This run uses the ASAP7 PDK with modified .lib files. The gates' delay, capacitance and power values were changed, so the results differ from those of the original ASAP7. The other PDK files (.lef, .gds, wire RC) are unchanged.

File: src/rtl/fetch_pkg.sv
// Shared types and constants for the instruction-fetch prefetch buffer.
//   NOP_INSN          : word presented to decode before anything has been fetched
//   DEFAULT_RESET_PC  : default first fetch address
//   fetch_state_e     : fetch sequencer states
//   align_word()      : clears the byte-offset bits of an address
package fetch_pkg;

  localparam logic [31:0] NOP_INSN         = 32'h0000_0013;
  localparam logic [31:0] DEFAULT_RESET_PC = 32'h0000_0000;
  localparam logic [31:0] WORD_MASK        = 32'hFFFF_FFFC;
  localparam logic [31:0] WORD_STEP        = 32'h0000_0004;

  typedef enum logic [1:0] {
    BOOT  = 2'd0,
    RUN   = 2'd1,
    FLUSH = 2'd2
  } fetch_state_e;

  // Word-align an address by masking off bits [1:0].
  function automatic logic [31:0] align_word(input logic [31:0] addr);
    return addr & WORD_MASK;
  endfunction

endpackage

File: src/rtl/fetch_prefetch_buffer_if.sv
// Bus bundle between the fetch stage, instruction memory, the redirect source
// and the decode stage.
//   imem_req_*     : in-order word requests to instruction memory
//   imem_rsp_*     : in-order response words from instruction memory
//   redirect_*     : taken branch/jump restarting fetch
//   inst_*         : queue head presented to decode with valid/ready
// The master modport is the fetch stage; slave is the surrounding system.
interface fetch_prefetch_buffer_if;

  logic        imem_req_valid;
  logic [31:0] imem_req_addr;
  logic        imem_req_ready;
  logic        imem_rsp_valid;
  logic [31:0] imem_rsp_data;
  logic        redirect_valid;
  logic [31:0] redirect_pc;
  logic        inst_valid;
  logic [31:0] inst_data;
  logic [31:0] inst_pc;
  logic        inst_ready;

  modport master (
    output imem_req_valid,
    output imem_req_addr,
    input  imem_req_ready,
    input  imem_rsp_valid,
    input  imem_rsp_data,
    input  redirect_valid,
    input  redirect_pc,
    output inst_valid,
    output inst_data,
    output inst_pc,
    input  inst_ready
  );

  modport slave (
    input  imem_req_valid,
    input  imem_req_addr,
    output imem_req_ready,
    output imem_rsp_valid,
    output imem_rsp_data,
    output redirect_valid,
    output redirect_pc,
    input  inst_valid,
    input  inst_data,
    input  inst_pc,
    output inst_ready
  );

endinterface

File: src/rtl/fetch_prefetch_buffer_sync_fifo.sv
// Registered synchronous FIFO with synchronous clear and a hold register.
//   clk, rst   : clock, synchronous active-high reset
//   clr        : drop all entries (overrides push/pop in the same cycle)
//   push/push_data, pop : write and read strobes; push+pop while full is legal
//   head_data  : current head, or the last head shown while the FIFO is empty
//   empty      : no entries
//   count      : number of entries (0..DEPTH)
module sync_fifo #(
  parameter int              WIDTH      = 64,
  parameter int              DEPTH      = 4,
  parameter logic [WIDTH-1:0] RESET_DATA = {WIDTH{1'b0}},
  localparam int             PTR_W      = $clog2(DEPTH),
  localparam int             CNT_W      = PTR_W + 1
) (
  input  logic             clk,
  input  logic             rst,
  input  logic             clr,
  input  logic             push,
  input  logic [WIDTH-1:0] push_data,
  input  logic             pop,
  output logic [WIDTH-1:0] head_data,
  output logic             empty,
  output logic [CNT_W-1:0] count
);

  localparam logic [CNT_W-1:0] DEPTH_C = CNT_W'(DEPTH);
  localparam logic [CNT_W-1:0] CNT_ONE = CNT_W'(1'b1);
  localparam logic [PTR_W-1:0] PTR_ONE = PTR_W'(1'b1);

  logic [WIDTH-1:0] mem_r [DEPTH];
  logic [PTR_W-1:0] wr_ptr_r;
  logic [PTR_W-1:0] rd_ptr_r;
  logic [CNT_W-1:0] count_r;
  logic [WIDTH-1:0] hold_r;
  logic             empty_s;
  logic             full_s;
  logic             do_push_s;
  logic             do_pop_s;

  // Qualified push/pop strobes; a push into a full FIFO only lands if a pop frees the slot.
  always_comb begin
    empty_s   = (count_r == {CNT_W{1'b0}});
    full_s    = (count_r == DEPTH_C);
    do_pop_s  = pop && !empty_s && !clr;
    do_push_s = push && !clr && (!full_s || do_pop_s);
  end

  // Storage array; data only, so no reset is needed.
  always_ff @(posedge clk) begin
    if (do_push_s) begin
      mem_r[wr_ptr_r] <= push_data;
    end
  end

  // Pointers and occupancy.
  always_ff @(posedge clk) begin
    if (rst) begin
      wr_ptr_r <= {PTR_W{1'b0}};
      rd_ptr_r <= {PTR_W{1'b0}};
      count_r  <= {CNT_W{1'b0}};
    end else if (clr) begin
      wr_ptr_r <= {PTR_W{1'b0}};
      rd_ptr_r <= {PTR_W{1'b0}};
      count_r  <= {CNT_W{1'b0}};
    end else begin
      if (do_push_s) begin
        wr_ptr_r <= wr_ptr_r + PTR_ONE;
      end
      if (do_pop_s) begin
        rd_ptr_r <= rd_ptr_r + PTR_ONE;
      end
      case ({do_push_s, do_pop_s})
        2'b10:   count_r <= count_r + CNT_ONE;
        2'b01:   count_r <= count_r - CNT_ONE;
        default: count_r <= count_r;
      endcase
    end
  end

  // Remember whatever head was last visible so the output is stable once empty.
  always_ff @(posedge clk) begin
    if (rst) begin
      hold_r <= RESET_DATA;
    end else if (!empty_s) begin
      hold_r <= mem_r[rd_ptr_r];
    end else begin
      hold_r <= hold_r;
    end
  end

  // Head selection: live entry when present, otherwise the held value.
  always_comb begin
    if (empty_s) begin
      head_data = hold_r;
    end else begin
      head_data = mem_r[rd_ptr_r];
    end
  end

  assign empty = empty_s;
  assign count = count_r;

endmodule

File: src/rtl/fetch_prefetch_buffer.sv
// Instruction-fetch stage feeding the core's decode input.
// Owns the fetch PC, issues in-order word requests, tags returning words with
// their PCs, queues them, and presents the head to decode with valid/ready.
// A redirect flushes the queue and squashes responses still in flight.
//   clk, rst  : clock, synchronous active-high reset
//   bus       : fetch_prefetch_buffer_if.master (imem request/response,
//               redirect, decode handshake)
module fetch_prefetch_buffer
  import fetch_pkg::*;
#(
  parameter logic [31:0] RESET_PC = DEFAULT_RESET_PC,
  parameter int          DEPTH    = 4
) (
  input  logic                    clk,
  input  logic                    rst,
  fetch_prefetch_buffer_if.master bus
);

  localparam int               CNT_W   = $clog2(DEPTH) + 1;
  localparam logic [CNT_W:0]   LIMIT_C = (CNT_W + 1)'(DEPTH);
  localparam logic [CNT_W-1:0] CNT_ONE = CNT_W'(1'b1);
  localparam logic [CNT_W-1:0] CNT_ZERO = {CNT_W{1'b0}};
  localparam logic [31:0]      BOOT_PC = align_word(RESET_PC);

  fetch_state_e     state_r;
  fetch_state_e     state_nxt_s;
  logic [31:0]      fetch_pc_r;
  logic [31:0]      resp_pc_r;
  logic [CNT_W-1:0] inflight_r;
  logic [CNT_W-1:0] inflight_nxt_s;
  logic [CNT_W-1:0] fifo_count_s;
  logic [CNT_W:0]   credit_sum_s;
  logic             fifo_empty_s;
  logic [63:0]      head_s;
  logic [31:0]      redirect_tgt_s;
  logic             req_valid_s;
  logic             req_fire_s;
  logic             rsp_take_s;
  logic             push_s;
  logic             pop_s;

  // Request/response/queue strobes; a redirect blocks issue, push and pop this cycle.
  always_comb begin
    redirect_tgt_s = align_word(bus.redirect_pc);
    credit_sum_s   = {1'b0, inflight_r} + {1'b0, fifo_count_s};
    // Every outstanding request owns a queue slot, so a push can never overflow.
    req_valid_s    = (state_r == RUN) && (credit_sum_s < LIMIT_C) && !bus.redirect_valid;
    req_fire_s     = req_valid_s && bus.imem_req_ready;
    rsp_take_s     = bus.imem_rsp_valid && (inflight_r != CNT_ZERO);
    push_s         = rsp_take_s && (state_r == RUN) && !bus.redirect_valid;
    pop_s          = !fifo_empty_s && bus.inst_ready && !bus.redirect_valid;
  end

  // Outstanding-request count after this edge; squashed responses still retire a credit.
  always_comb begin
    inflight_nxt_s = inflight_r;
    case ({req_fire_s, rsp_take_s})
      2'b10:   inflight_nxt_s = inflight_r + CNT_ONE;
      2'b01:   inflight_nxt_s = inflight_r - CNT_ONE;
      default: inflight_nxt_s = inflight_r;
    endcase
  end

  // Sequencer next state: FLUSH waits for every stale response to drain.
  always_comb begin
    state_nxt_s = state_r;
    case (state_r)
      BOOT: begin
        state_nxt_s = RUN;
      end
      RUN: begin
        if (bus.redirect_valid && (inflight_nxt_s != CNT_ZERO)) begin
          state_nxt_s = FLUSH;
        end else begin
          state_nxt_s = RUN;
        end
      end
      FLUSH: begin
        if (inflight_nxt_s == CNT_ZERO) begin
          state_nxt_s = RUN;
        end else begin
          state_nxt_s = FLUSH;
        end
      end
      default: begin
        state_nxt_s = BOOT;
      end
    endcase
  end

  // Sequencer state register.
  always_ff @(posedge clk) begin
    if (rst) begin
      state_r <= BOOT;
    end else begin
      state_r <= state_nxt_s;
    end
  end

  // In-flight request counter.
  always_ff @(posedge clk) begin
    if (rst) begin
      inflight_r <= CNT_ZERO;
    end else begin
      inflight_r <= inflight_nxt_s;
    end
  end

  // Fetch PC (next address to request) and response PC (tag of next accepted word).
  always_ff @(posedge clk) begin
    if (rst) begin
      fetch_pc_r <= BOOT_PC;
      resp_pc_r  <= BOOT_PC;
    end else if (bus.redirect_valid) begin
      fetch_pc_r <= redirect_tgt_s;
      resp_pc_r  <= redirect_tgt_s;
    end else begin
      if (req_fire_s) begin
        fetch_pc_r <= fetch_pc_r + WORD_STEP;
      end
      if (push_s) begin
        resp_pc_r <= resp_pc_r + WORD_STEP;
      end
    end
  end

  sync_fifo #(
    .WIDTH      (64),
    .DEPTH      (DEPTH),
    .RESET_DATA ({BOOT_PC, NOP_INSN})
  ) u_fifo (
    .clk       (clk),
    .rst       (rst),
    .clr       (bus.redirect_valid),
    .push      (push_s),
    .push_data ({resp_pc_r, bus.imem_rsp_data}),
    .pop       (pop_s),
    .head_data (head_s),
    .empty     (fifo_empty_s),
    .count     (fifo_count_s)
  );

  assign bus.imem_req_valid = req_valid_s;
  assign bus.imem_req_addr  = fetch_pc_r;
  assign bus.inst_valid     = !fifo_empty_s;
  assign bus.inst_pc        = head_s[63:32];
  assign bus.inst_data      = head_s[31:0];

endmodule

File: src/flat_wrapper.sv
// flat-port wrapper written by rule: the top's interface ports become plain ports
module fetch_prefetch_buffer_flat import fetch_pkg::*;
#(
  parameter logic [31:0] RESET_PC = DEFAULT_RESET_PC,
  parameter int          DEPTH    = 4
)
  (clk, rst, bus_imem_req_valid, bus_imem_req_addr, bus_imem_req_ready, bus_imem_rsp_valid, bus_imem_rsp_data, bus_redirect_valid, bus_redirect_pc, bus_inst_valid, bus_inst_data, bus_inst_pc, bus_inst_ready);
  fetch_prefetch_buffer_if bus_i ();
  input  logic clk;
  input  logic rst;
  output wire logic [$bits(bus_i.imem_req_valid)-1:0] bus_imem_req_valid;
  output wire logic [$bits(bus_i.imem_req_addr)-1:0] bus_imem_req_addr;
  input wire logic [$bits(bus_i.imem_req_ready)-1:0] bus_imem_req_ready;
  input wire logic [$bits(bus_i.imem_rsp_valid)-1:0] bus_imem_rsp_valid;
  input wire logic [$bits(bus_i.imem_rsp_data)-1:0] bus_imem_rsp_data;
  input wire logic [$bits(bus_i.redirect_valid)-1:0] bus_redirect_valid;
  input wire logic [$bits(bus_i.redirect_pc)-1:0] bus_redirect_pc;
  output wire logic [$bits(bus_i.inst_valid)-1:0] bus_inst_valid;
  output wire logic [$bits(bus_i.inst_data)-1:0] bus_inst_data;
  output wire logic [$bits(bus_i.inst_pc)-1:0] bus_inst_pc;
  input wire logic [$bits(bus_i.inst_ready)-1:0] bus_inst_ready;
  assign bus_imem_req_valid = bus_i.imem_req_valid;
  assign bus_imem_req_addr = bus_i.imem_req_addr;
  assign bus_i.imem_req_ready = bus_imem_req_ready;
  assign bus_i.imem_rsp_valid = bus_imem_rsp_valid;
  assign bus_i.imem_rsp_data = bus_imem_rsp_data;
  assign bus_i.redirect_valid = bus_redirect_valid;
  assign bus_i.redirect_pc = bus_redirect_pc;
  assign bus_inst_valid = bus_i.inst_valid;
  assign bus_inst_data = bus_i.inst_data;
  assign bus_inst_pc = bus_i.inst_pc;
  assign bus_i.inst_ready = bus_inst_ready;
  fetch_prefetch_buffer #(.RESET_PC(RESET_PC), .DEPTH(DEPTH)) u_core (.clk(clk), .rst(rst), .bus(bus_i));
endmodule
File: config.mk
export PLATFORM = asap7
export DESIGN_NAME = fetch_prefetch_buffer_flat
export DESIGN_NICKNAME = d
export VERILOG_FILES = /design/src/rtl/fetch_pkg.sv /design/src/rtl/fetch_prefetch_buffer_if.sv /design/src/rtl/fetch_prefetch_buffer_sync_fifo.sv /design/src/rtl/fetch_prefetch_buffer.sv /design/src/flat_wrapper.sv
export SDC_FILE = /design/constraint.sdc
export NUM_CORES = 1
export LEC_CHECK = 0
export BUFFER_PORTS_ARGS = -buffer_cell BUFx4_ASAP7_75t_R
export CORE_UTILIZATION = 45
export CORNER = TC
export DETAILED_ROUTE_END_ITERATION = 8
export SYNTH_ARGS = -nofsm -noshare
export SYNTH_HDL_FRONTEND = slang
export SYNTH_HIERARCHICAL = 1
export SYNTH_MINIMUM_KEEP_SIZE = 0
export SYNTH_SLANG_ARGS = --single-unit
export TC_NLDM_LIB_FILES = /design/modified/asap7sc7p5t_AO_RVT_TT_nldm_211120.lib /design/modified/asap7sc7p5t_INVBUF_RVT_TT_nldm_220122.lib /design/modified/asap7sc7p5t_OA_RVT_TT_nldm_211120.lib /design/modified/asap7sc7p5t_SIMPLE_RVT_TT_nldm_211120.lib /design/modified/asap7sc7p5t_SEQ_RVT_TT_nldm_220123.lib
File: constraint.sdc
# times in ps, capacitances in fF
create_clock -name clk -period 910 [get_ports clk]
set_clock_uncertainty 10 [all_clocks]
set_input_delay 136.5 -clock clk [delete_from_list [all_inputs] [get_ports clk]]
set_output_delay 136.5 -clock clk [all_outputs]
set_load 5 [all_outputs]
File: asap7_excerpts/config.mk
# Some lines of asap7/config.mk
# A value set with ?= is a default, which the design's own settings replace.
export DONT_USE_CELLS          = *x1p*_ASAP7* *xp*_ASAP7*
export DONT_USE_CELLS          += SDF* ICG*
export MIN_ROUTING_LAYER       ?= M2
export MIN_CLK_ROUTING_LAYER   ?= M4
export MAX_ROUTING_LAYER       ?= M7
File: asap7_excerpts/tech.lef
# Some lines of asap7/lef/asap7_tech_1x_201209.lef
LAYER M2
  TYPE ROUTING ;
  DIRECTION HORIZONTAL ;
  WIDTH 0.018 ;
  PITCH 0.045 0.036 ;
END M2
LAYER M3
  TYPE ROUTING ;
  DIRECTION VERTICAL ;
  PITCH 0.036 ;
  WIDTH 0.018 ;
END M3
LAYER M4
  TYPE ROUTING ;
  DIRECTION HORIZONTAL ;
  PITCH 0.048 ;
  WIDTH 0.024 ;
END M4
LAYER M5
  TYPE ROUTING ;
  DIRECTION VERTICAL ;
  PITCH 0.048 ;
  WIDTH 0.024 ;
END M5
LAYER M6
  TYPE ROUTING ;
  DIRECTION HORIZONTAL ;
  PITCH 0.064 ;
  WIDTH 0.032 ;
END M6
LAYER M7
  TYPE ROUTING ;
  DIRECTION VERTICAL ;
  PITCH 0.064 ;
  WIDTH 0.032 ;
  TYPE ROUTING ;
  DIRECTION VERTICAL ;
END M7
# Some lines of asap7/lef/asap7sc7p5t_28_R_1x_220121a.lef
SITE asap7sc7p5t
  CLASS CORE ;
  SIZE 0.054 BY 0.270 ;
END asap7sc7p5t
File: asap7_excerpts/setRC.tcl
# Some lines of asap7/setRC.tcl
# Resistance in kohm and capacitance in fF, per um of wire. Final timing uses extracted values instead.
set_layer_rc -layer M2 -resistance 4.62311E-02 -capacitance 1.84542E-01
set_layer_rc -layer M3 -resistance 3.63251E-02 -capacitance 1.53955E-01
set_layer_rc -layer M4 -resistance 2.03083E-02 -capacitance 1.89434E-01
set_layer_rc -layer M5 -resistance 1.93005E-02 -capacitance 1.71593E-01
set_layer_rc -layer M6 -resistance 1.18619E-02 -capacitance 1.76146E-01
set_layer_rc -layer M7 -resistance 1.25311E-02 -capacitance 1.47030E-01
set_wire_rc -signal -resistance 3.23151E-02 -capacitance 1.73323E-01
set_wire_rc -clock -resistance 5.13971E-02 -capacitance 1.44549E-01
File: asap7_excerpts/modified/cells.lib
/* modified .lib: these are not the original PDK's values */
/* An excerpt, not the whole library; the values are the modified ones that the flow read. It holds,
   for a selection of cell families, the type with the most instances after synthesis of run 1. Some
   cells of the worst setup path after layout of run 1 are included. Delay tables are given for some
   arcs of that path, cut to the rows and columns near its slews and loads. The other tables are
   samples, cut to their first index points. Units and nominal conditions, the same in each file,
   are given once. Other cells, attributes and tables are omitted. */
/* /design/modified/asap7sc7p5t_AO_RVT_TT_nldm_211120.lib (modified) */
library (asap7sc7p5t_AO_RVT_TT_nldm_211120) {
  delay_model : table_lookup;
  capacitive_load_unit (1,ff);
  leakage_power_unit : "1pW";
  time_unit : "1ps";
  voltage_unit : "1V";
  nom_voltage : 0.7;
  lu_table_template (delay_template_7x7_x1) {
    variable_1 : input_net_transition;
    variable_2 : total_output_net_capacitance;
  }
  cell (AOI21x1_ASAP7_75t_R) {
    area : 0.11664;
    leakage_power () {
      value : 204.404;
    }
    pin (Y) {
      direction : output;
      function : "(!A1 * !B) + (!A2 * !B)";
      max_capacitance : 23.04;
      timing () {
        related_pin : "A1";
        timing_sense : negative_unate;
        timing_type : combinational;
        cell_rise (delay_template_7x7_x1) {
          index_1 ("5, 10, 20");
          index_2 ("0.36, 0.72");
          values ( \
            "5.26335, 6.24767", \
            "6.06675, 7.04173", \
            "7.26547, 8.43917" \
          );
        }
      }
    }
    pin (A1) {
      direction : input;
      capacitance : 0.967892;
    }
    pin (A2) {
      direction : input;
      capacitance : 0.838061;
    }
    pin (B) {
      direction : input;
      capacitance : 0.986902;
    }
  }
}
/* /design/modified/asap7sc7p5t_INVBUF_RVT_TT_nldm_220122.lib (modified) */
library (asap7sc7p5t_INVBUF_RVT_TT_nldm_211120) {
  lu_table_template (delay_template_7x7_x1) {
    variable_1 : input_net_transition;
    variable_2 : total_output_net_capacitance;
  }
  cell (BUFx2_ASAP7_75t_R) {
    area : 0.0729;
    leakage_power () {
      value : 143.247;
    }
    pin (Y) {
      direction : output;
      function : "A";
      max_capacitance : 92.16;
    }
    pin (A) {
      direction : input;
      capacitance : 0.475508;
    }
  }
  cell (BUFx4_ASAP7_75t_R) {
    area : 0.10206;
    pin (Y) {
      direction : output;
      function : "A";
      max_capacitance : 184.32;
      timing () {
        related_pin : "A";
        timing_sense : positive_unate;
        timing_type : combinational;
        cell_fall (delay_template_7x7_x1) {
          index_1 ("5, 10");
          index_2 ("2.88, 5.76");
          values ( \
            "19.4134, 22.1117", \
            "20.6416, 23.3243" \
          );
        }
      }
    }
    pin (A) {
      direction : input;
      capacitance : 0.479488;
    }
  }
  cell (BUFx6f_ASAP7_75t_R) {
    area : 0.1458;
    pin (Y) {
      direction : output;
      function : "A";
      max_capacitance : 184.32;
      timing () {
        related_pin : "A";
        timing_sense : positive_unate;
        timing_type : combinational;
        cell_fall (delay_template_7x7_x1) {
          index_1 ("80, 160, 320");
          index_2 ("92.16, 184.32");
          values ( \
            "64.5939, 101.934", \
            "73.7161, 111.158", \
            "86.4031, 123.58" \
          );
        }
      }
    }
    pin (A) {
      direction : input;
      capacitance : 1.07055;
    }
  }
  cell (INVx1_ASAP7_75t_R) {
    area : 0.04374;
    leakage_power () {
      value : 46.0429;
    }
    pin (Y) {
      direction : output;
      function : "!A";
      max_capacitance : 46.08;
      timing () {
        related_pin : "A";
        timing_sense : negative_unate;
        timing_type : combinational;
        cell_rise (delay_template_7x7_x1) {
          index_1 ("5, 10");
          index_2 ("0.72, 1.44, 2.88");
          values ( \
            "6.28551, 8.95554, 14.1737", \
            "7.91642, 10.5705, 15.7547" \
          );
        }
      }
    }
    pin (A) {
      direction : input;
      capacitance : 0.588932;
    }
  }
}
/* /design/modified/asap7sc7p5t_OA_RVT_TT_nldm_211120.lib (modified) */
library (asap7sc7p5t_OA_RVT_TT_nldm_211120) {
  lu_table_template (delay_template_7x7_x1) {
    variable_1 : input_net_transition;
    variable_2 : total_output_net_capacitance;
  }
  cell (OA211x2_ASAP7_75t_R) {
    area : 0.11664;
    pin (Y) {
      direction : output;
      function : "(A1 * B * C) + (A2 * B * C)";
      max_capacitance : 92.16;
      timing () {
        related_pin : "A2";
        timing_sense : positive_unate;
        timing_type : combinational;
        cell_fall (delay_template_7x7_x1) {
          index_1 ("80, 160, 320");
          index_2 ("1.44, 2.88");
          values ( \
            "44.2341, 47.6415", \
            "56.8608, 60.5468", \
            "75.0274, 78.9853" \
          );
        }
      }
    }
    pin (A1) {
      direction : input;
      capacitance : 0.405116;
    }
    pin (A2) {
      direction : input;
      capacitance : 0.429034;
    }
    pin (B) {
      direction : input;
      capacitance : 0.326864;
    }
    pin (C) {
      direction : input;
      capacitance : 0.335697;
    }
  }
  cell (OA21x2_ASAP7_75t_R) {
    area : 0.10206;
    leakage_power () {
      value : 240.06;
    }
    pin (Y) {
      direction : output;
      function : "(A1 * B) + (A2 * B)";
      max_capacitance : 92.16;
    }
    pin (A1) {
      direction : input;
      capacitance : 0.460388;
    }
    pin (A2) {
      direction : input;
      capacitance : 0.48546;
    }
    pin (B) {
      direction : input;
      capacitance : 0.475303;
    }
  }
}
/* /design/modified/asap7sc7p5t_SIMPLE_RVT_TT_nldm_211120.lib (modified) */
library (asap7sc7p5t_SIMPLE_RVT_TT_nldm_211120) {
  lu_table_template (delay_template_7x7_x1) {
    variable_1 : input_net_transition;
    variable_2 : total_output_net_capacitance;
  }
  power_lut_template (power_template_7x7_x1) {
    variable_1 : input_transition_time;
    variable_2 : total_output_net_capacitance;
  }
  cell (AND2x2_ASAP7_75t_R) {
    area : 0.08748;
    pin (Y) {
      direction : output;
      function : "(A * B)";
      max_capacitance : 92.16;
      timing () {
        related_pin : "B";
        timing_sense : positive_unate;
        timing_type : combinational;
        cell_fall (delay_template_7x7_x1) {
          index_1 ("5, 10, 20");
          index_2 ("1.44, 2.88, 5.76");
          values ( \
            "12.9252, 15.0294, 18.632", \
            "14.0746, 16.1905, 19.7911", \
            "16.5733, 18.6755, 22.286" \
          );
        }
      }
    }
    pin (A) {
      direction : input;
      capacitance : 0.492993;
    }
    pin (B) {
      direction : input;
      capacitance : 0.536848;
    }
  }
  cell (AND3x1_ASAP7_75t_R) {
    area : 0.08748;
    leakage_power () {
      value : 162.224;
    }
    pin (Y) {
      direction : output;
      function : "(A * B * C)";
      max_capacitance : 46.08;
    }
    pin (A) {
      direction : input;
      capacitance : 0.60155;
    }
    pin (B) {
      direction : input;
      capacitance : 0.564075;
    }
    pin (C) {
      direction : input;
      capacitance : 0.563336;
    }
  }
  cell (FAx1_ASAP7_75t_R) {
    area : 0.20412;
    leakage_power () {
      value : 254.627;
    }
    pin (CON) {
      direction : output;
      function : "(!A * !B) + (!A * !CI) + (!B * !CI)";
      max_capacitance : 46.08;
      timing () {
        related_pin : "A";
        timing_sense : negative_unate;
        timing_type : combinational;
        cell_rise (delay_template_7x7_x1) {
          index_1 ("5, 10, 20");
          index_2 ("0.72, 1.44");
          values ( \
            "15.7377, 20.3543", \
            "17.0486, 21.7093", \
            "19.3943, 24.0491" \
          );
        }
      }
    }
    pin (SN) {
      direction : output;
      function : "(A * B * !CI) + (A * !B * CI) + (!A * B * CI) + (!A * !B * !CI)";
      max_capacitance : 46.08;
    }
    pin (A) {
      direction : input;
      capacitance : 1.71734;
    }
    pin (B) {
      direction : input;
      capacitance : 1.87691;
    }
    pin (CI) {
      direction : input;
      capacitance : 1.40479;
    }
  }
  cell (NAND2x1_ASAP7_75t_R) {
    area : 0.08748;
    leakage_power () {
      value : 104.921;
    }
    pin (Y) {
      direction : output;
      function : "(!A) + (!B)";
      max_capacitance : 46.08;
      timing () {
        related_pin : "A";
        timing_sense : negative_unate;
        timing_type : combinational;
        cell_rise (delay_template_7x7_x1) {
          index_1 ("5, 10");
          index_2 ("0.72, 1.44, 2.88");
          values ( \
            "10.0658, 12.9411, 18.5491", \
            "11.7297, 14.6994, 20.2887" \
          );
        }
      }
      internal_power () {
        related_pin : "B";
        rise_power (power_template_7x7_x1) {
          index_1 ("5, 10");
          index_2 ("0.72, 1.44");
          values ( \
            "0.263697, 0.274187", \
            "0.253323, 0.261542" \
          );
        }
      }
    }
    pin (A) {
      direction : input;
      capacitance : 0.722834;
    }
    pin (B) {
      direction : input;
      capacitance : 0.722942;
    }
  }
  cell (NOR2x1_ASAP7_75t_R) {
    area : 0.08748;
    leakage_power () {
      value : 127.197;
    }
    pin (Y) {
      direction : output;
      function : "(!A * !B)";
      max_capacitance : 46.08;
      timing () {
        related_pin : "A";
        timing_sense : negative_unate;
        timing_type : combinational;
        cell_rise (delay_template_7x7_x1) {
          index_1 ("5, 10, 20");
          index_2 ("0.72, 1.44");
          values ( \
            "5.60268, 7.29635", \
            "6.51035, 8.2174", \
            "7.95149, 9.85099" \
          );
        }
      }
    }
    pin (A) {
      direction : input;
      capacitance : 0.831129;
    }
    pin (B) {
      direction : input;
      capacitance : 0.844259;
    }
  }
  cell (OR3x1_ASAP7_75t_R) {
    area : 0.08748;
    leakage_power () {
      value : 89.8957;
    }
    pin (Y) {
      direction : output;
      function : "(A) + (B) + (C)";
      max_capacitance : 46.08;
      timing () {
        related_pin : "C";
        timing_sense : positive_unate;
        timing_type : combinational;
        cell_fall (delay_template_7x7_x1) {
          index_1 ("10, 20, 40");
          index_2 ("1.44, 2.88");
          values ( \
            "26.1366, 30.8968", \
            "27.8034, 32.5439", \
            "30.7821, 35.5554" \
          );
        }
      }
      internal_power () {
        related_pin : "C";
        rise_power (power_template_7x7_x1) {
          index_1 ("5, 10, 20");
          index_2 ("0.72, 1.44");
          values ( \
            "0.104326, 0.108691", \
            "0.10048, 0.104764", \
            "0.0964761, 0.0998257" \
          );
        }
      }
    }
    pin (A) {
      direction : input;
      capacitance : 0.449547;
    }
    pin (B) {
      direction : input;
      capacitance : 0.420327;
    }
    pin (C) {
      direction : input;
      capacitance : 0.420544;
    }
  }
  cell (TIELOx1_ASAP7_75t_R) {
    area : 0.04374;
    leakage_power () {
      value : 1.78804;
    }
    pin (L) {
      direction : output;
      function : "0";
    }
  }
  cell (XNOR2x2_ASAP7_75t_R) {
    area : 0.16038;
    leakage_power () {
      value : 236.537;
    }
    pin (Y) {
      direction : output;
      function : "(A * B) + (!A * !B)";
      max_capacitance : 92.16;
      timing () {
        related_pin : "A";
        timing_sense : positive_unate;
        timing_type : combinational;
        when : "B";
        cell_rise (delay_template_7x7_x1) {
          index_1 ("5, 10, 20");
          index_2 ("1.44, 2.88");
          values ( \
            "16.9815, 19.8474", \
            "17.8769, 20.7424", \
            "19.6202, 22.4762" \
          );
        }
      }
    }
    pin (A) {
      direction : input;
      capacitance : 0.797577;
    }
    pin (B) {
      direction : input;
      capacitance : 0.771085;
    }
  }
}
/* /design/modified/asap7sc7p5t_SEQ_RVT_TT_nldm_220123.lib (modified) */
library (asap7sc7p5t_SEQ_RVT_TT_nldm_220123) {
  lu_table_template (delay_template_7x7) {
    variable_1 : input_net_transition;
    variable_2 : total_output_net_capacitance;
  }
  power_lut_template (passive_power_template_7x1) {
    variable_1 : input_transition_time;
  }
  cell (DFFHQNx1_ASAP7_75t_R) {
    area : 0.2916;
    leakage_power () {
      value : 333.119;
    }
    pin (QN) {
      direction : output;
      function : "IQN";
      max_capacitance : 46.08;
    }
    pin (CLK) {
      direction : input;
      capacitance : 0.360799;
      internal_power () {
        when : "(!D * !QN)";
        fall_power (passive_power_template_7x1) {
          index_1 ("5, 10");
          values ( \
            "0.941093, 0.935464" \
          );
        }
      }
    }
    pin (D) {
      direction : input;
      capacitance : 0.424705;
    }
    ff (IQN,IQNN) {
      clocked_on : "CLK";
      next_state : "!D";
    }
  }
  cell (DFFHQNx3_ASAP7_75t_R) {
    area : 0.32076;
    pin (QN) {
      direction : output;
      function : "IQN";
      max_capacitance : 92.16;
      timing () {
        related_pin : "CLK";
        timing_sense : non_unate;
        timing_type : rising_edge;
        cell_fall (delay_template_7x7) {
          index_1 ("10, 20");
          index_2 ("23.04, 46.08");
          values ( \
            "102.02, 129.026", \
            "105.112, 132.12" \
          );
        }
      }
    }
    pin (CLK) {
      direction : input;
      capacitance : 0.361199;
    }
    pin (D) {
      direction : input;
      capacitance : 0.424597;
    }
    ff (IQN,IQNN) {
      clocked_on : "CLK";
      next_state : "!D";
    }
  }
}
# results with the modified .lib
# Word level (Yosys, flattened, before mapping)
# Memories as Yosys holds them, arrays and structs flattened. A register that Yosys moved wholly into a read port is not among the register bits.
# Index checks and enable logic that the tools add are counted.
# Widths: inputs -> output; s select.
totals:
  out_inout_bits: 98
  register_bits: 140
  memories: 1
  ramBits: 256
  elab_cells: 68
op_classes:
  eq_ne: 7
  mux: 14
  reduce_logical: 26
  n_lt_le_gt_ge: 1
  n_addsub: 9
mem_list:
  columns: ["memory", "words", "word_bits", "rd", "rd_clocked_by_memory_dff", "write_ports", "line", "source"]
  rows:
  - ["u_core.u_fifo.mem_r", 4, 64, 1, 1, 1, "fetch_prefetch_buffer_sync_fifo.sv:30", "logic [WIDTH-1:0] mem_r [DEPTH];"]
op_table:
  columns: ["op", "count"]
  rows:
  - ["$mux 32", 4]
  - ["$add 32x3->32 const B", 2]
  - ["$mux 64", 1]
  - ["$logic_and 1x1->1", 13]
  - ["$pmux 3 s2", 2]
  - ["$mux 2", 4]
  - ["$add 3x1->3 const B", 2]
  - ["$eq 2x1->1 const B", 3]
  - ["$eq 2x2->1 const B", 3]
  - ["$logic_not 3->1", 2]
  - ["$pmux 2 s3", 1]
  - ["$reduce_bool 2->1", 3]
  - ["$reduce_bool 3->1", 2]
  - ["$sub 3x1->3 const B", 2]
  - ["$add 2x1->2 const B", 2]
  - ["$add 3x3->4", 1]
  - ["$lt 4x3->1 const B", 1]
  - ["$eq 3x3->1 const B", 1]
  - ["$logic_not 1->1", 3]
  - ["$logic_not 2->1", 1]
  - ["$mux 1", 2]
  - ["$reduce_or 2->1", 1]
  - ["$logic_or 1x1->1", 1]

# Depth between registers and ports, before layout
# Gate-level depths: netlist of run 1.
logic_depth:
  depth_word: 11
  mapped_depth: 16
  ltp_nobuf: 12

# Modules after synthesis
# The synthesis of run 1 kept the hierarchy.
by_module_without_submodules:
  columns: ["module", "area_per_inst_um2", "instances", "cells_per_inst"]
  rows:
  - ["sync_fifo", 222.651, 1, 1680]
  - ["fetch_prefetch_buffer", 60.157, 1, 510]

# Worst setup path before layout of run 1
# No wires, ideal clock.
synth_path:
  kind: "input to register"
  startpoint: "input bus_redirect_valid"
  endpoint: "register u_core.state_r[0]"
  path_buffers: 4
  setup_time_ps: 4.4
  path_slack_ps: 438.6
  required_time_ps: 895.6
  t_arrival_ps: 457.0
  stages: 15
  path_cell_list: "BUFx2 -> OR5x1 -> AO21x1 -> INVx1 -> NAND2x1 -> BUFx2 -> BUFx2 -> AND2x2 -> FAx1 -> NAND2x1 -> AOI22x1 -> OR4x1 -> OA31x2 -> OA211x2 -> BUFx2"
synth_via:
  elab_chain_cells: 9
synth_rtl:
  columns: ["element", "line", "source"]
  rows:
  - ["from (decl)", "flat_wrapper.sv:16", "input wire logic [$bits(bus_i.redirect_valid)-1:0] bus_redirect_valid;"]
  - ["$logic_not 1->1", "fetch_prefetch_buffer.sv:47", "req_valid_s = (state_r == RUN) && (credit_sum_s < LIMIT_C) && !bus.redirect_valid;"]
  - ["$logic_and 1x1->1", "fetch_prefetch_buffer.sv:47", null]
  - ["$logic_and 1x1->1", "fetch_prefetch_buffer.sv:48", "req_fire_s = req_valid_s && bus.imem_req_ready;"]
  - ["$eq 2x1->1 / $eq 2x2->1 (equally long branches)", "fetch_prefetch_buffer.sv:57", "case ({req_fire_s, rsp_take_s})"]
  - ["$pmux 3 s2", "fetch_prefetch_buffer.sv:57", null]
  - ["$reduce_bool 3->1", "fetch_prefetch_buffer.sv:72", "if (bus.redirect_valid && (inflight_nxt_s != CNT_ZERO)) begin"]
  - ["$logic_and 1x1->1", "fetch_prefetch_buffer.sv:72", null]
  - ["$mux 2", "fetch_prefetch_buffer.sv:72", null]
  - ["$pmux 2 s3 *", "fetch_prefetch_buffer.sv:67", "case (state_r)"]
  - ["to (signal assigned)", "fetch_prefetch_buffer.sv:96", "state_r <= state_nxt_s;"]
  - ["to (decl)", "fetch_prefetch_buffer.sv:25", "fetch_state_e state_r;"]
# Every way passes the cells marked *; elsewhere a longest branch is shown, timed or not.
# A chain may end at the register's enable or synchronous reset.

# The excerpt's cells in the synthesized netlist of run 1
synth_cell_usage:
  columns: ["lib_cell", "count", "area_um2"]
  rows:
  - ["DFFHQNx1", 394, 114.890]
  - ["OR3x1", 224, 19.596]
  - ["NAND2x1", 221, 19.333]
  - ["INVx1", 213, 9.317]
  - ["OA21x2", 163, 16.636]
  - ["OA211x2", 138, 16.096]
  - ["AOI21x1", 134, 15.630]
  - ["BUFx2", 115, 8.384]
  - ["AND3x1", 88, 7.698]
  - ["AND2x2", 84, 7.348]
  - ["XNOR2x2", 35, 5.613]
  - ["NOR2x1", 29, 2.537]
  - ["BUFx6f", 12, 1.750]
  - ["FAx1", 1, 0.204]
  - ["TIELOx1", 1, 0.044]
  - ["other types (27)", 338, 37.733]
  - ["total", 2190, 282.808]

# Slew, load and delay along the final worst setup path of run 1
# Extracted parasitics: loads include the wires, and delays are computed at the effective capacitance, not at the whole load.
layout_launch:
  kind: "register to output"
  launch_clk_at_ps: 67.6
layout_arcs:
  columns: ["lib_cell", "pins", "edges", "input_wire_delay_ps", "input_transition_ps", "load_fF", "arc_delay_ps", "t_out_ps"]
  rows:
  - ["DFFHQNx3", "CLK->QN", "rise->fall", 0.0, 12.3, 29.02, 103.9, 171.5]
  - ["BUFx6f", "A->Y", "fall->fall", 7.0, 97.8, 114.19, 36.1, 214.6]
  - ["OA211x2", "A2->Y", "fall->fall", 100.2, 317.9, 0.54, 72.3, 387.1]
  - ["OR3x1", "C->Y", "fall->fall", 0.0, 17.1, 1.87, 28.6, 415.7]
  - ["AND2x2", "B->Y", "fall->fall", 0.4, 17.5, 0.49, 14.6, 430.6]
  - ["BUFx4", "A->Y", "fall->fall", 0.0, 5.2, 5.17, 21.4, 452.0]
layout_path_end:
  t_arrival_ps: 452.5
  required_time_ps: 763.5
  path_slack_ps: 311.0

# results with the modified .lib
==> results by group, run 1 <==
Detailed routing
  • Post-DR wirelength/cell: about 2.6 µm
  • DR iter-0 viols: 452
  • Via count: 19150
  • Final wirelength: 6170 µm
  • Drt drc: 0
  • Via/cell ratio: 7.92
  • DRT antenna net count: 0
  • First-pass DRT Iterations: 4

Logic synthesis
  • Synth area leaders: DFFHQNx1, OR3x1, NAND2x1
  • Simple-Gate Fraction of Synth Area: 22.9%
  • Area share of fa/ha/maj cells after synthesis: 0.0722%
  • Largest family of logic cells by synthesized area: compound AO/OA/AOI/OAI gates
  • Post-Syn Area: 283 µm²
  • Share of the synthesized area in the top cell type: 40.6%
  • Area fraction in compound gates after synthesis: 24.6%
  • Register area share after synthesis: 40.6%
  • Average cell area after synthesis: about 0.13 µm²
  • Xor/xnor share of the synthesized area: 2.10%
  • Syn. warnings: 34
  • #FFs+latches synth: 394
  • Post-synth cell types: 42
  • Cells after Synth: 2190
  • Synth area leader: DFFHQNx1

Run status
  • Status: finished, violations left
  • Failing checks: max-slew violations

Critical path
  • Cell Chain, Critical Path: BUFx6f > OA211x2 > OR3x1 > AND2x2 > BUFx4
  • Worst Path Max Fanout: 160
  • Critical-path top delay cell: DFFHQNx3
  • Worst setup SP type: register
  • RR Endpoint: u_core/u_fifo/mem_r[2][23]
  • CP arrival: roughly 450 ps
  • R2r startpoint: u_core/inflight_r[0]
  • Critical path type: register to primary output
  • CP endpoint kind: primary output
  • Setup slack, reg-to-reg: approximately 380 ps
  • Max incr delay on CP: between 100 and 150 ps
  • WP data required: 764 ps
  • Cells on worst reg2reg path: 8

Power
  • Net Sw Frac: 15.7%
  • Total chip power: between 1.5 and 2 mW
  • Worst VDD drop: 2800 µV
  • Sequential power share: 54.4%
  • Combinational Power Share: 16.0%
  • Pint: 1.66 mW
  • Psw: 0.309 mW
  • Static leakage: 378 nW
  • Clock network power share: 29.7%
  • Pwr/cell area: 6580 nW/µm²

Clocking
  • CTS Buf Count: 24
  • CTS resizes: 0
  • Clock Latency Late Sink: 67 ps
  • Clk root buf: BUFx8
  • CTS Hold Bufs: 0
  • Post-CTS Setup Bufs: 0
  • TritonCTS clock tree: built
  • Clk pin slew, worst setup/hold paths: roughly 12 ps
  • Clock Tree Buf Depth: 3
  • Clock sink count: 394
  • H-tree level count: 1

Cells and area
  • Diodes inserted: 0
  • Ratio of cells with drive above 1 in the final layout: 34.9%
  • Area growth syn-to-layout: 5.71%
  • Commonest non-fill, non-tap cell in the layout: DFFHQNx1
  • Nets: about 2300
  • # fillers: ~3100
  • Commonest non-fill, non-tap cells in the layout: DFFHQNx1, OR3x1, NAND2x1

Placement
  • Post-DP HPWL: 3610 µm
  • PortBufs: 163
  • DP Worst Slack: approximately 280 ps
  • Final Wtd Congestion: 0.544

Floorplan
  • # IOs: 168
  • Die X: 27.1 µm
  • Std-Cell Rows: 92
  • Die ar.: 733 µm²
  • Core area: about 620 µm²
  • Die Ht: 27.1 µm
  • Starting Density: 45.5%

Global routing
  • Grt total ovfl: 0
  • Global Route Usage Sum: between 9 and 10%
  • First-pass GRT wire length: 9390 µm
  • Largest net degree at the start of global routing: 161
  • Vias in the first global route: 17571

Min path
  • HP Start: u_core/resp_pc_r[29]
  • Hold Crit Class: register to register
  • Worst hold path stage count: 1
  • WHS Endpoint: u_core/resp_pc_r[29]

STA
  • Final Setup Violations: 0
  • Fmax: 1670 MHz
  • Slew Limit Fails: 54
  • Crit path time final: 599 ps
  • Setup TNS: 0 ps
  • Slew @ Worst Pin: 335 ps
  • RSZ-0062 raised after global routing: false
  • Relative slew slack: -4.58%
  • Final worst-path cycle share: 65.8%
  • Final Hold Vio Count: 0
  • Fin worst setup slack: 311 ps

Job
  • Max Cap Viol: 0
==> worst max path at each step <==
| stage | depth (start not counted) | slack, ps | end |
|---|---|---|---|
| 4_1_cts | 6 | 332 | bus_inst_pc[3] |
| 5_1_grt | 6 | 313 | bus_inst_pc[3] |
| 2_1_floorplan | 15 | 439 | u_core/state_r[0] |
| 3_3_place_gp | 8 | 285 | u_core/u_fifo/mem_r[2][29] |
| 6_report | 5 | 311 | bus_inst_data[22] |
| 3_5_place_dp | 8 | 278 | u_core/u_fifo/mem_r[2][28] |
==> routing by layer <==
| metal | track usage [%] | part of all wire, % | wire [µm] | vias to the layer above |
|---|---|---|---|---|
| M3 | 21.1 | 50 | 3080 | 878 |
| M4 | 1.45 | 6.9 | 423 | 123 |
| M7 | 0 | 0 | 0 | - |
| M6 | 0 | 0 | 0 | 0 |
| M5 | 1.41 | 1.9 | 118 | 2 |
| M1 | - | - | - | 7461 |
| M2 | 23.4 | 41 | 2550 | 10686 |
==> state kept, by name, summed over array words and instances (netlist names), named ones only <==
name                      cells
u_core/u_fifo/hold_r         64
u_core/resp_pc_r             30
u_core/u_fifo/rd_ptr_r        2
u_core/state_r                2
u_core/inflight_r             3
u_core/bus.imem_req_addr     30
u_core/u_fifo/count           3
u_core/u_fifo/wr_ptr_r        2
u_core/u_fifo/mem_r         256
==> cell type report <==
class	count	area, µm²	area share (%)
Multi-Input combinational cell	1394	140	47.0
Sequential cell	394	115	38.4
Timing Repair Buffer	179	18.2	6.07
Inverter	214	9.40	3.15
Clock buffer	37	9.36	3.13
Tap cell	184	5.37	1.79
Clock inverter	7	0.831	0.278
Tie cell	10	0.437	0.146
==> metrics by stage <==
stage                     hold WS [ps]  util [%]  std cells  area (µm²)
after floorplan                   37.6         -       2199         283
after global placement            40.2      46.5       2375         289
after detailed placement          40.0      46.5       2375         289
after CTS                         40.0      48.1       2419         299
after global routing              43.0      48.1       2419         299
final                             40.4      48.1       2419         299
==> logic make-up (layout without fill, tap and decap cells) <==
kind of cell / after synthesis / count (layout)
adders and majority gates: 1 / 1
and+or+nand+nor: 722 / 722
buffers and inverters: 401 / 437
AOI/OAI and AO/OA: 634 / 634
other: 1 / 10
DFF: 394 / 394
xor gates and xnor gates: 37 / 37
==> Yosys cell counts (all sizes together) <==
| master | number |
|---|---|
| AO21 | 157 |
| OR2 | 20 |
| OR3 | 224 |
| AO32 | 8 |
| OA21 | 163 |
| AO22 | 3 |
| AND3 | 89 |
| FA | 1 |
| AND5 | 2 |
| AND4 | 9 |
| AO211 | 1 |
| AO221 | 2 |
| XOR2 | 1 |
| INV | 214 |
| NAND2 | 223 |
| OAI22 | 4 |
| OAI21 | 13 |
| BUF | 187 |
| AOI211 | 4 |
| AOI21 | 134 |
| AOI22 | 1 |
| AND2 | 86 |
| DFFHQN | 394 |
| NOR3 | 3 |
| NOR2 | 29 |
| OA211 | 138 |
| OA31 | 5 |
| XNOR2 | 36 |
| TIELO | 1 |
| AO31 | 1 |
| OR5 | 12 |
| OR4 | 25 |
==> critical path, delay by kind of cell (launching register included) <==
family	cells	cell delay (ps)
flip-flops	1	104
AO/OA/AOI/OAI	1	72
buffers and inverters	2	58
AND/OR/NAND/NOR	2	43
==> power groups by stage <==
| stage | clock, mW | combinational [mW] | sequential [mW] |
|---|---|---|---|
| 2_1_floorplan | 0 | 0.299 | 1.09 |
| 3_3_place_gp | 0 | 0.311 | 1.09 |
| 3_5_place_dp | 0 | 0.314 | 1.09 |
| 4_1_cts | 0.588 | 0.315 | 1.07 |
| 5_1_grt | 0.603 | 0.329 | 1.07 |
| 6_report | 0.584 | 0.314 | 1.07 |
Power figures use the tool's default switching activity.
==> run 2, diff against run 1 <==
- clock period: 910 -> 620 ps (I/O delays scaled with it)
# results with the modified .lib
==> results by group, run 2 (synthesis gave the netlist of run 1 again) <==
Floorplan
  • Die X: 27.1 µm (unchanged)
  • # IOs: 168 (unchanged)
  • Die ar.: 733 µm² (unchanged)
  • Starting Density: 45.5% (unchanged)
  • Core area: 621 µm² (unchanged)
  • Die Ht: 27.1 µm (unchanged)
  • Std-Cell Rows: 92 (unchanged)

Placement
  • DP Worst Slack: 160 ps (-118 ps)
  • Post-DP HPWL: 3610 µm (+0.16%)
  • Final Wtd Congestion: 0.551 (+1.2%)
  • PortBufs: 163 (unchanged)
  • Area post-placement: 289 µm² (+0.24%)
  • Placed insts: 2381 (+0.25%)

Cells and area
  • Register area: 115 µm² (unchanged)
  • Area growth syn-to-layout: 6.04%
  • Ratio of cells with drive above 1 in the final layout: 35.1% (+0.17 points)
  • Fin cells: 2425 (+0.25%)
  • Nets: 2294 (+0.26%)
  • Commonest non-fill, non-tap cell in the layout: DFFHQNx1
  • Diodes inserted: 0 (unchanged)
  • Top Registers: u_core/u_fifo/mem_r (256), u_core/u_fifo/hold_r (64)
  • Commonest non-fill, non-tap cells in the layout: DFFHQNx1, OR3x1, NAND2x1
  • Area of the multi-input gates: 140 µm² (unchanged)
  • # fillers: 3112 (-0.48%)
  • Flip-flop count of the largest register after layout: 256 (unchanged)
  • Final instance area: 300 µm² (+0.31%)
  • Finished Core Util: 48.3% (+0.15 points)
  • Biggest register: u_core/u_fifo/mem_r

Global routing
  • Global Route Usage Sum: 9.96% (+0.15 points)
  • Vias in the first global route: 17503 (-0.39%)
  • First-pass GRT wire length: 9500 µm (+1.2%)
  • Largest net degree at the start of global routing: 132 (-18%)
  • Grt total ovfl: 0 (unchanged)

Min path
  • HP Start: bus_imem_rsp_data[9]
  • Hold Crit Class: primary input to register
  • WHS Endpoint: u_core/u_fifo/mem_r[1][9]
  • Worst hold path stage count: 2 (+1)

Detailed routing
  • DRT antenna net count: 0 (unchanged)
  • WL M2: 2620 µm (+3.0%)
  • Via count: 19274 (+0.65%)
  • Drt drc: 0 (unchanged)
  • First-pass DRT Iterations: 5 (+1)
  • Via/cell ratio: 7.95 (+0.40%)
  • DR iter-0 viols: 471 (+4.2%)
  • Detail Route M3 WL: 3030 µm (-1.7%)
  • Post-DR wirelength/cell: 2.57 µm (+0.84%)
  • Final wirelength: 6240 µm (+1.1%)
  • Routed length on M4: 458 µm (+8.3%)

Run status
  • Status: completed

Power
  • Static leakage: 380 nW (+0.56%)
  • Worst VDD drop: 3550 µV (+27%)
  • Total chip power: 2.89 mW (+47%)
  • Pwr/cell area: 9640 nW/µm² (+46%)

Critical path
  • CP arrival: 414 ps (-38 ps)
  • Critical path type: register to primary output
  • Critical-path top delay cell: INVx2
  • Max incr delay on CP: 98 ps (-5 ps)
  • WP data required: 517 ps (-246 ps)
  • Worst setup SP type: register
  • Worst Path Buf+Inv: 3 (+1)
  • RR Endpoint: u_core/u_fifo/mem_r[2][14]
  • CP endpoint kind: primary output
  • Setup slack, reg-to-reg: 167 ps (-214 ps)
  • R2r startpoint: u_core/u_fifo/count[0]
  • Cell Chain, Critical Path: BUFx3 > INVx2 > OA211x2 > OR3x1 > AND2x2 > BUFx4
  • CP delay by family, top: buffers and inverters
  • Cells on worst reg2reg path: 9 (+1)
  • Worst Path Max Fanout: 65 (-59%)

STA
  • RSZ-0062 raised after global routing: false
  • Final worst-path cycle share: between 80% and 90%
  • Fin worst setup slack: 103 ps (-208 ps)
  • Slew @ Worst Pin: 240 ps (-94.7 ps)
  • Crit path time final: 517 ps
  • Final Hold Vio Count: 0 (unchanged)
  • Hold WS: 34.3 ps (-6.04 ps)
  • Relative slew slack: 25.0% (+30 points)
  • Setup TNS: 0 ps (unchanged)
  • Slew Limit Fails: 0 (-100%)
  • Final Setup Violations: 0 (unchanged)
  • Fmax: 1930 MHz

Clocking
  • Clk pin slew, worst setup/hold paths: 12 ps (about the same)
  • CTS resizes: 0 (unchanged)
  • Clock Latency Late Sink: 68 ps (about the same)
  • Clock Tree Buf Depth: 3 (unchanged)
  • Clock sink count: 394 (unchanged)
  • TritonCTS clock tree: built
  • H-tree level count: 1 (unchanged)
  • CTS Buf Count: 24 (unchanged)
  • CTS Hold Bufs: 0 (unchanged)
  • Clk root buf: BUFx8
  • Post-CTS Setup Bufs: 0 (unchanged)

Job
  • Max Cap Viol: 0 (unchanged)
[run 2: cell count changes in the layout (fill, tap and decap cells not counted), sizes merged]
cell     before  now
CKINVDC       1    2
INV         220  223
BUF         216  218
[run 2: report_power, final]
| group | total [mW] | leakage, nW | internal (mW) | switching (mW) |
|---|---|---|---|---|
| sequential | 1.57 | 127 | 1.50 | 0.0650 |
| combinational | 0.464 | 238 | 0.307 | 0.157 |
| clock | 0.857 | 15.9 | 0.617 | 0.241 |
[run 2: per-layer routing]
metal  GRT usage [%]  up-vias  share of wire (%)
M5              1.49        0                2.1
M1                 -     7474                  -
M7                 0        -                  0
M2              24.4    10672                 42
M4              1.68      124                7.3
M3              20.7     1004                 49
M6                 0        0                  0
[run 2: final cells by class]
class,count,area share [%]
tap,184,1.79
timing repair buffer,185,6.29
sequential,394,38.3
clock inverter,11,0.467
multi-input combinational,1394,46.8
tie,10,0.146
clock buffer,33,3.01
inverter,214,3.14
[run 2: how the worst max path moves through the flow]
| stage | end | slack (ps) | cells past startpoint |
|---|---|---|---|
| 2_1_floorplan | u_core/state_r[0] | 192 | 15 |
| 3_3_place_gp | u_core/state_r[0] | 166 | 13 |
| 3_5_place_dp | u_core/state_r[0] | 160 | 13 |
| 4_1_cts | bus_inst_pc[0] | 92 | 6 |
| 5_1_grt | bus_inst_data[10] | 77 | 6 |
| 6_report | bus_inst_data[10] | 103 | 6 |
==> run 3, diff against run 2 <==
- ABC_AREA: unset -> 1
- PLACE_DENSITY: unset -> 0.67
- clock period: 620 -> 460 ps (I/O delays scaled with it)
# results with the modified .lib
==> results by group, run 3 <==
Run status
  • Status: completed

Detailed routing
  • Post-DR wirelength/cell: 2.06 µm (-20%)
  • Routed length on M4: 424 µm (-7.4%)
  • First-pass DRT Iterations: 4 (-1)
  • Via/cell ratio: 6.94 (-13%)
  • Via count: 19557 (+1.5%)
  • Final wirelength: 5790 µm (-7.1%)
  • Detail Route M3 WL: 2760 µm (-9.1%)
  • DR iter-0 viols: 367 (-22%)
  • WL M2: 2530 µm (-3.4%)
  • Drt drc: 0 (unchanged)
  • DRT antenna net count: 0 (unchanged)

Power
  • Pint: 3.33 mW (+37%)
  • Pwr/cell area: 12500 nW/µm² (+30%)
  • Worst VDD drop: 5190 µV (+46%)
  • Psw: 0.762 mW (+65%)
  • Total chip power: 4.09 mW (+41%)
  • Sequential power share: 50.8% (-3.5 points)
  • Clock network power share: 26.0% (-3.7 points)
  • Static leakage: 407 nW (+7.0%)
  • Combinational Power Share: 23.1% (+7.0 points)
  • Net Sw Frac: 18.6% (+2.6 points)

Cells and area
  • Commonest non-fill, non-tap cell in the layout: INVx1
  • Commonest non-fill, non-tap cells in the layout: INVx1, AOI21x1, DFFHQNx1
  • Final instance area: 327 µm² (+8.9%)
  • Area of the multi-input gates: 154 µm² (+9.8%)
  • Fin cells: 2817 (+16%)
  • Top Registers: u_core/u_fifo/mem_r (256), u_core/u_fifo/hold_r (64)
  • Register area: 115 µm² (unchanged)
  • Flip-flop count of the largest register after layout: 256 (unchanged)
  • Ratio of cells with drive above 1 in the final layout: 20.1% (-15 points)
  • Biggest register: u_core/u_fifo/mem_r
  • Area growth syn-to-layout: 6.59%
  • Nets: 2633 (+15%)
  • # fillers: 3394 (+9.1%)
  • Diodes inserted: 0 (unchanged)

Global routing
  • First-pass GRT wire length: 9290 µm (-2.2%)
  • M2 GRT Util: 22.4% (-2.1 points)
  • Top Usage Layer GRT: M2
  • Grt total ovfl: 0 (unchanged)
  • Grt M3 use: 17.6% (-3.1 points)
  • Vias in the first global route: 18421 (+5.2%)
  • Global routing usage on M4: 1.56% (-0.12 points)
  • Largest net degree at the start of global routing: 129 (-2.3%)
  • Global Route Usage Sum: 8.76% (-1.2 points)

STA
  • Final Setup Violations: 0 (unchanged)
  • Slew Limit Fails: 0 (unchanged)
  • Final Hold Vio Count: 0 (unchanged)
  • Slew @ Worst Pin: 153 ps (-86.5 ps)
  • Hold WS: 11.1 ps (-23.2 ps)
  • Fmax: 2600 MHz
  • Crit path time final: 385 ps
  • Setup TNS: 0 ps (unchanged)
  • RSZ-0062 raised after global routing: false
  • Relative slew slack: 52.0% (+27 points)
  • Final worst-path cycle share: 83.6%

Placement
  • Final Wtd Congestion: 0.552 (+0.20%)
  • Area post-placement: 317 µm² (+9.6%)
  • Post-DP HPWL: 3960 µm (+9.4%)
  • Placed insts: 2778 (+17%)
  • PortBufs: 163 (unchanged)

Logic synthesis
  • Most frequent cell after synthesis: INVx1
  • Synth area leader: DFFHQNx1
  • Cells after Synth: 2487 (+14%)
  • Share of the synthesized area in the top cell type: 37.5% (-3.1 points)
  • Leading register cell type out of synthesis: DFFHQNx1
  • Average cell area after synthesis: 0.123 µm² (-4.6%)
  • Synth area leaders: DFFHQNx1, AOI21x1, NOR2x1
  • Post-synth cell types: 38 (-9.5%)
  • Register area share after synthesis: 37.5% (-3.1 points)
  • #FFs+latches synth: 394 (unchanged)
  • Async SR Flop Fraction: 0% (unchanged)
  • Syn. warnings: 34 (unchanged)
  • Post-synth top cells: INVx1, AOI21x1, DFFHQNx1
  • Post-Syn Area: 306 µm² (+8.3%)

Clocking
  • CTS Hold Bufs: 0 (unchanged)
  • Post-CTS Setup Bufs: 0 (unchanged)
  • CTS Buf Count: 23 (-4.2%)
  • Clock Latency Late Sink: 65 ps (-3 ps)
  • Clk root buf: BUFx8
  • Clock sink count: 394 (unchanged)
  • Clk pin slew, worst setup/hold paths: 11 ps (about the same)
  • H-tree level count: 1 (unchanged)
  • TritonCTS clock tree: built
  • CTS resizes: 0 (unchanged)
  • Clock Tree Buf Depth: 3 (unchanged)

Critical path
  • R2r startpoint: u_core/u_fifo/count[0]
  • Worst path depth: 6 (unchanged)
  • CP arrival: 306 ps (-109 ps)
  • Worst setup SP type: register
  • RR Endpoint: u_core/u_fifo/mem_r[0][16]
  • Cell Chain, Critical Path: INVx2 > NOR2x1 > BUFx3 > AND2x2 > AOI21x1 > BUFx4
  • Max incr delay on CP: 63 ps (-36 ps)
  • Setup slack, reg-to-reg: 92 ps (-75 ps)
  • Critical-path top delay cell: DFFHQNx1
  • CP delay by family, top: buffers and inverters
  • Cells on worst reg2reg path: 12 (+3)
  • WP data required: 381 ps (-136 ps)
  • Worst Setup SP: u_core/u_fifo/count[2]
  • Critical path type: register to primary output
  • Worst Path Buf+Inv: 3 (unchanged)
  • Worst Path Max Fanout: 65 (unchanged)
  • Critical Path Sink: bus_inst_data[8]
  • CP endpoint kind: primary output

Floorplan
  • Starting Density: 45.4% (-0.13 points)
  • Die X: 28.1 µm (+3.8%)
  • Std-Cell Rows: 96 (+4.3%)
  • Core area: 675 µm² (+8.6%)
  • Die Ht: 28.1 µm (+3.8%)
  • Die ar.: 789 µm² (+7.7%)
  • # IOs: 168 (unchanged)

Min path
  • HP Start: bus_redirect_pc[18]
  • Hold Crit Class: primary input to register

Job
  • Max Cap Viol: 0 (unchanged)
-- run 3: changes by cell type after synthesis, moves of 195 or more --
cell     before  now
NAND2x1     221   26
NOR2x1       29  362
AOI21x1     134  401
AO21x1       57  291
OR3x1       224    8
INVx1       213  431
-- run 3: worst register-to-register path, stage delays in order, from the launching register on --
cell and delay [ps]:
DFFHQNx1 63, NAND2x2 29, NOR2x1 16, INVx1 20, AND3x1 19, INVx1 7
NOR2x1 14, INVx2 11, AOI21x1 21, AND3x2 60, BUFx3 57, NOR2x1 19
AOI21x1 8
-- run 3: final cells by class --
cell class | instances | share of cell area (%)
repair buffers | 198 | 6.26
clock buffers | 31 | 2.55
multi-input cells | 1488 | 47.2
tie cells | 4 | 0.0536
flip-flops and latches | 394 | 35.2
well taps | 241 | 2.15
clock inverters | 8 | 0.339
inverters | 453 | 6.21
-- run 3: how the worst min path moves through the flow --
stage                     cells past startpoint                            to  slack (ps)
final                                         3  u_core/bus.imem_req_addr[18]          11
after floorplan                               1           u_core/resp_pc_r[4]          38
after global placement                        1           u_core/resp_pc_r[4]          40
after detailed placement                      1           u_core/resp_pc_r[4]          40
after CTS                                     3  u_core/bus.imem_req_addr[18]           5
after global routing                          3  u_core/bus.imem_req_addr[18]           6
-- run 3: metrics by stage --
step,setup slack (ps),util [%]
3_5_place_dp,77.6,47.0
5_1_grt,60.8,48.4
3_3_place_gp,82.8,47.0
4_1_cts,77.4,48.4
6_report,75.4,48.4
2_1_floorplan,131,-
-- run 3: power by group through the flow --
stage	Sequential, mW	Combinational, mW	Clock [mW]
finish	2.08	0.946	1.06
global route	2.08	0.991	1.10
CTS	2.08	0.951	1.07
detailed placement	2.12	0.948	0
global placement	2.12	0.937	0
floorplan	2.11	0.819	0
-- run 3: metal layers --
layer | vias to the layer above | part of all wire, %
M6 | 0 | 0
M1 | 7999 | -
M2 | 10682 | 44
M4 | 78 | 7.3
M3 | 798 | 48
M5 | 0 | 1.4
M7 | - | 0
-- run 3: logic make-up after synthesis --
logic type	Yosys count	synth area share [%]
AOI/OAI and AO/OA	837	30.3
and+or+nand+nor	632	19.0
buffers and inverters	604	12.1
DFF	394	37.5
xor gates and xnor gates	18	0.957
adders and majority gates	1	0.0666
other	1	0.0143
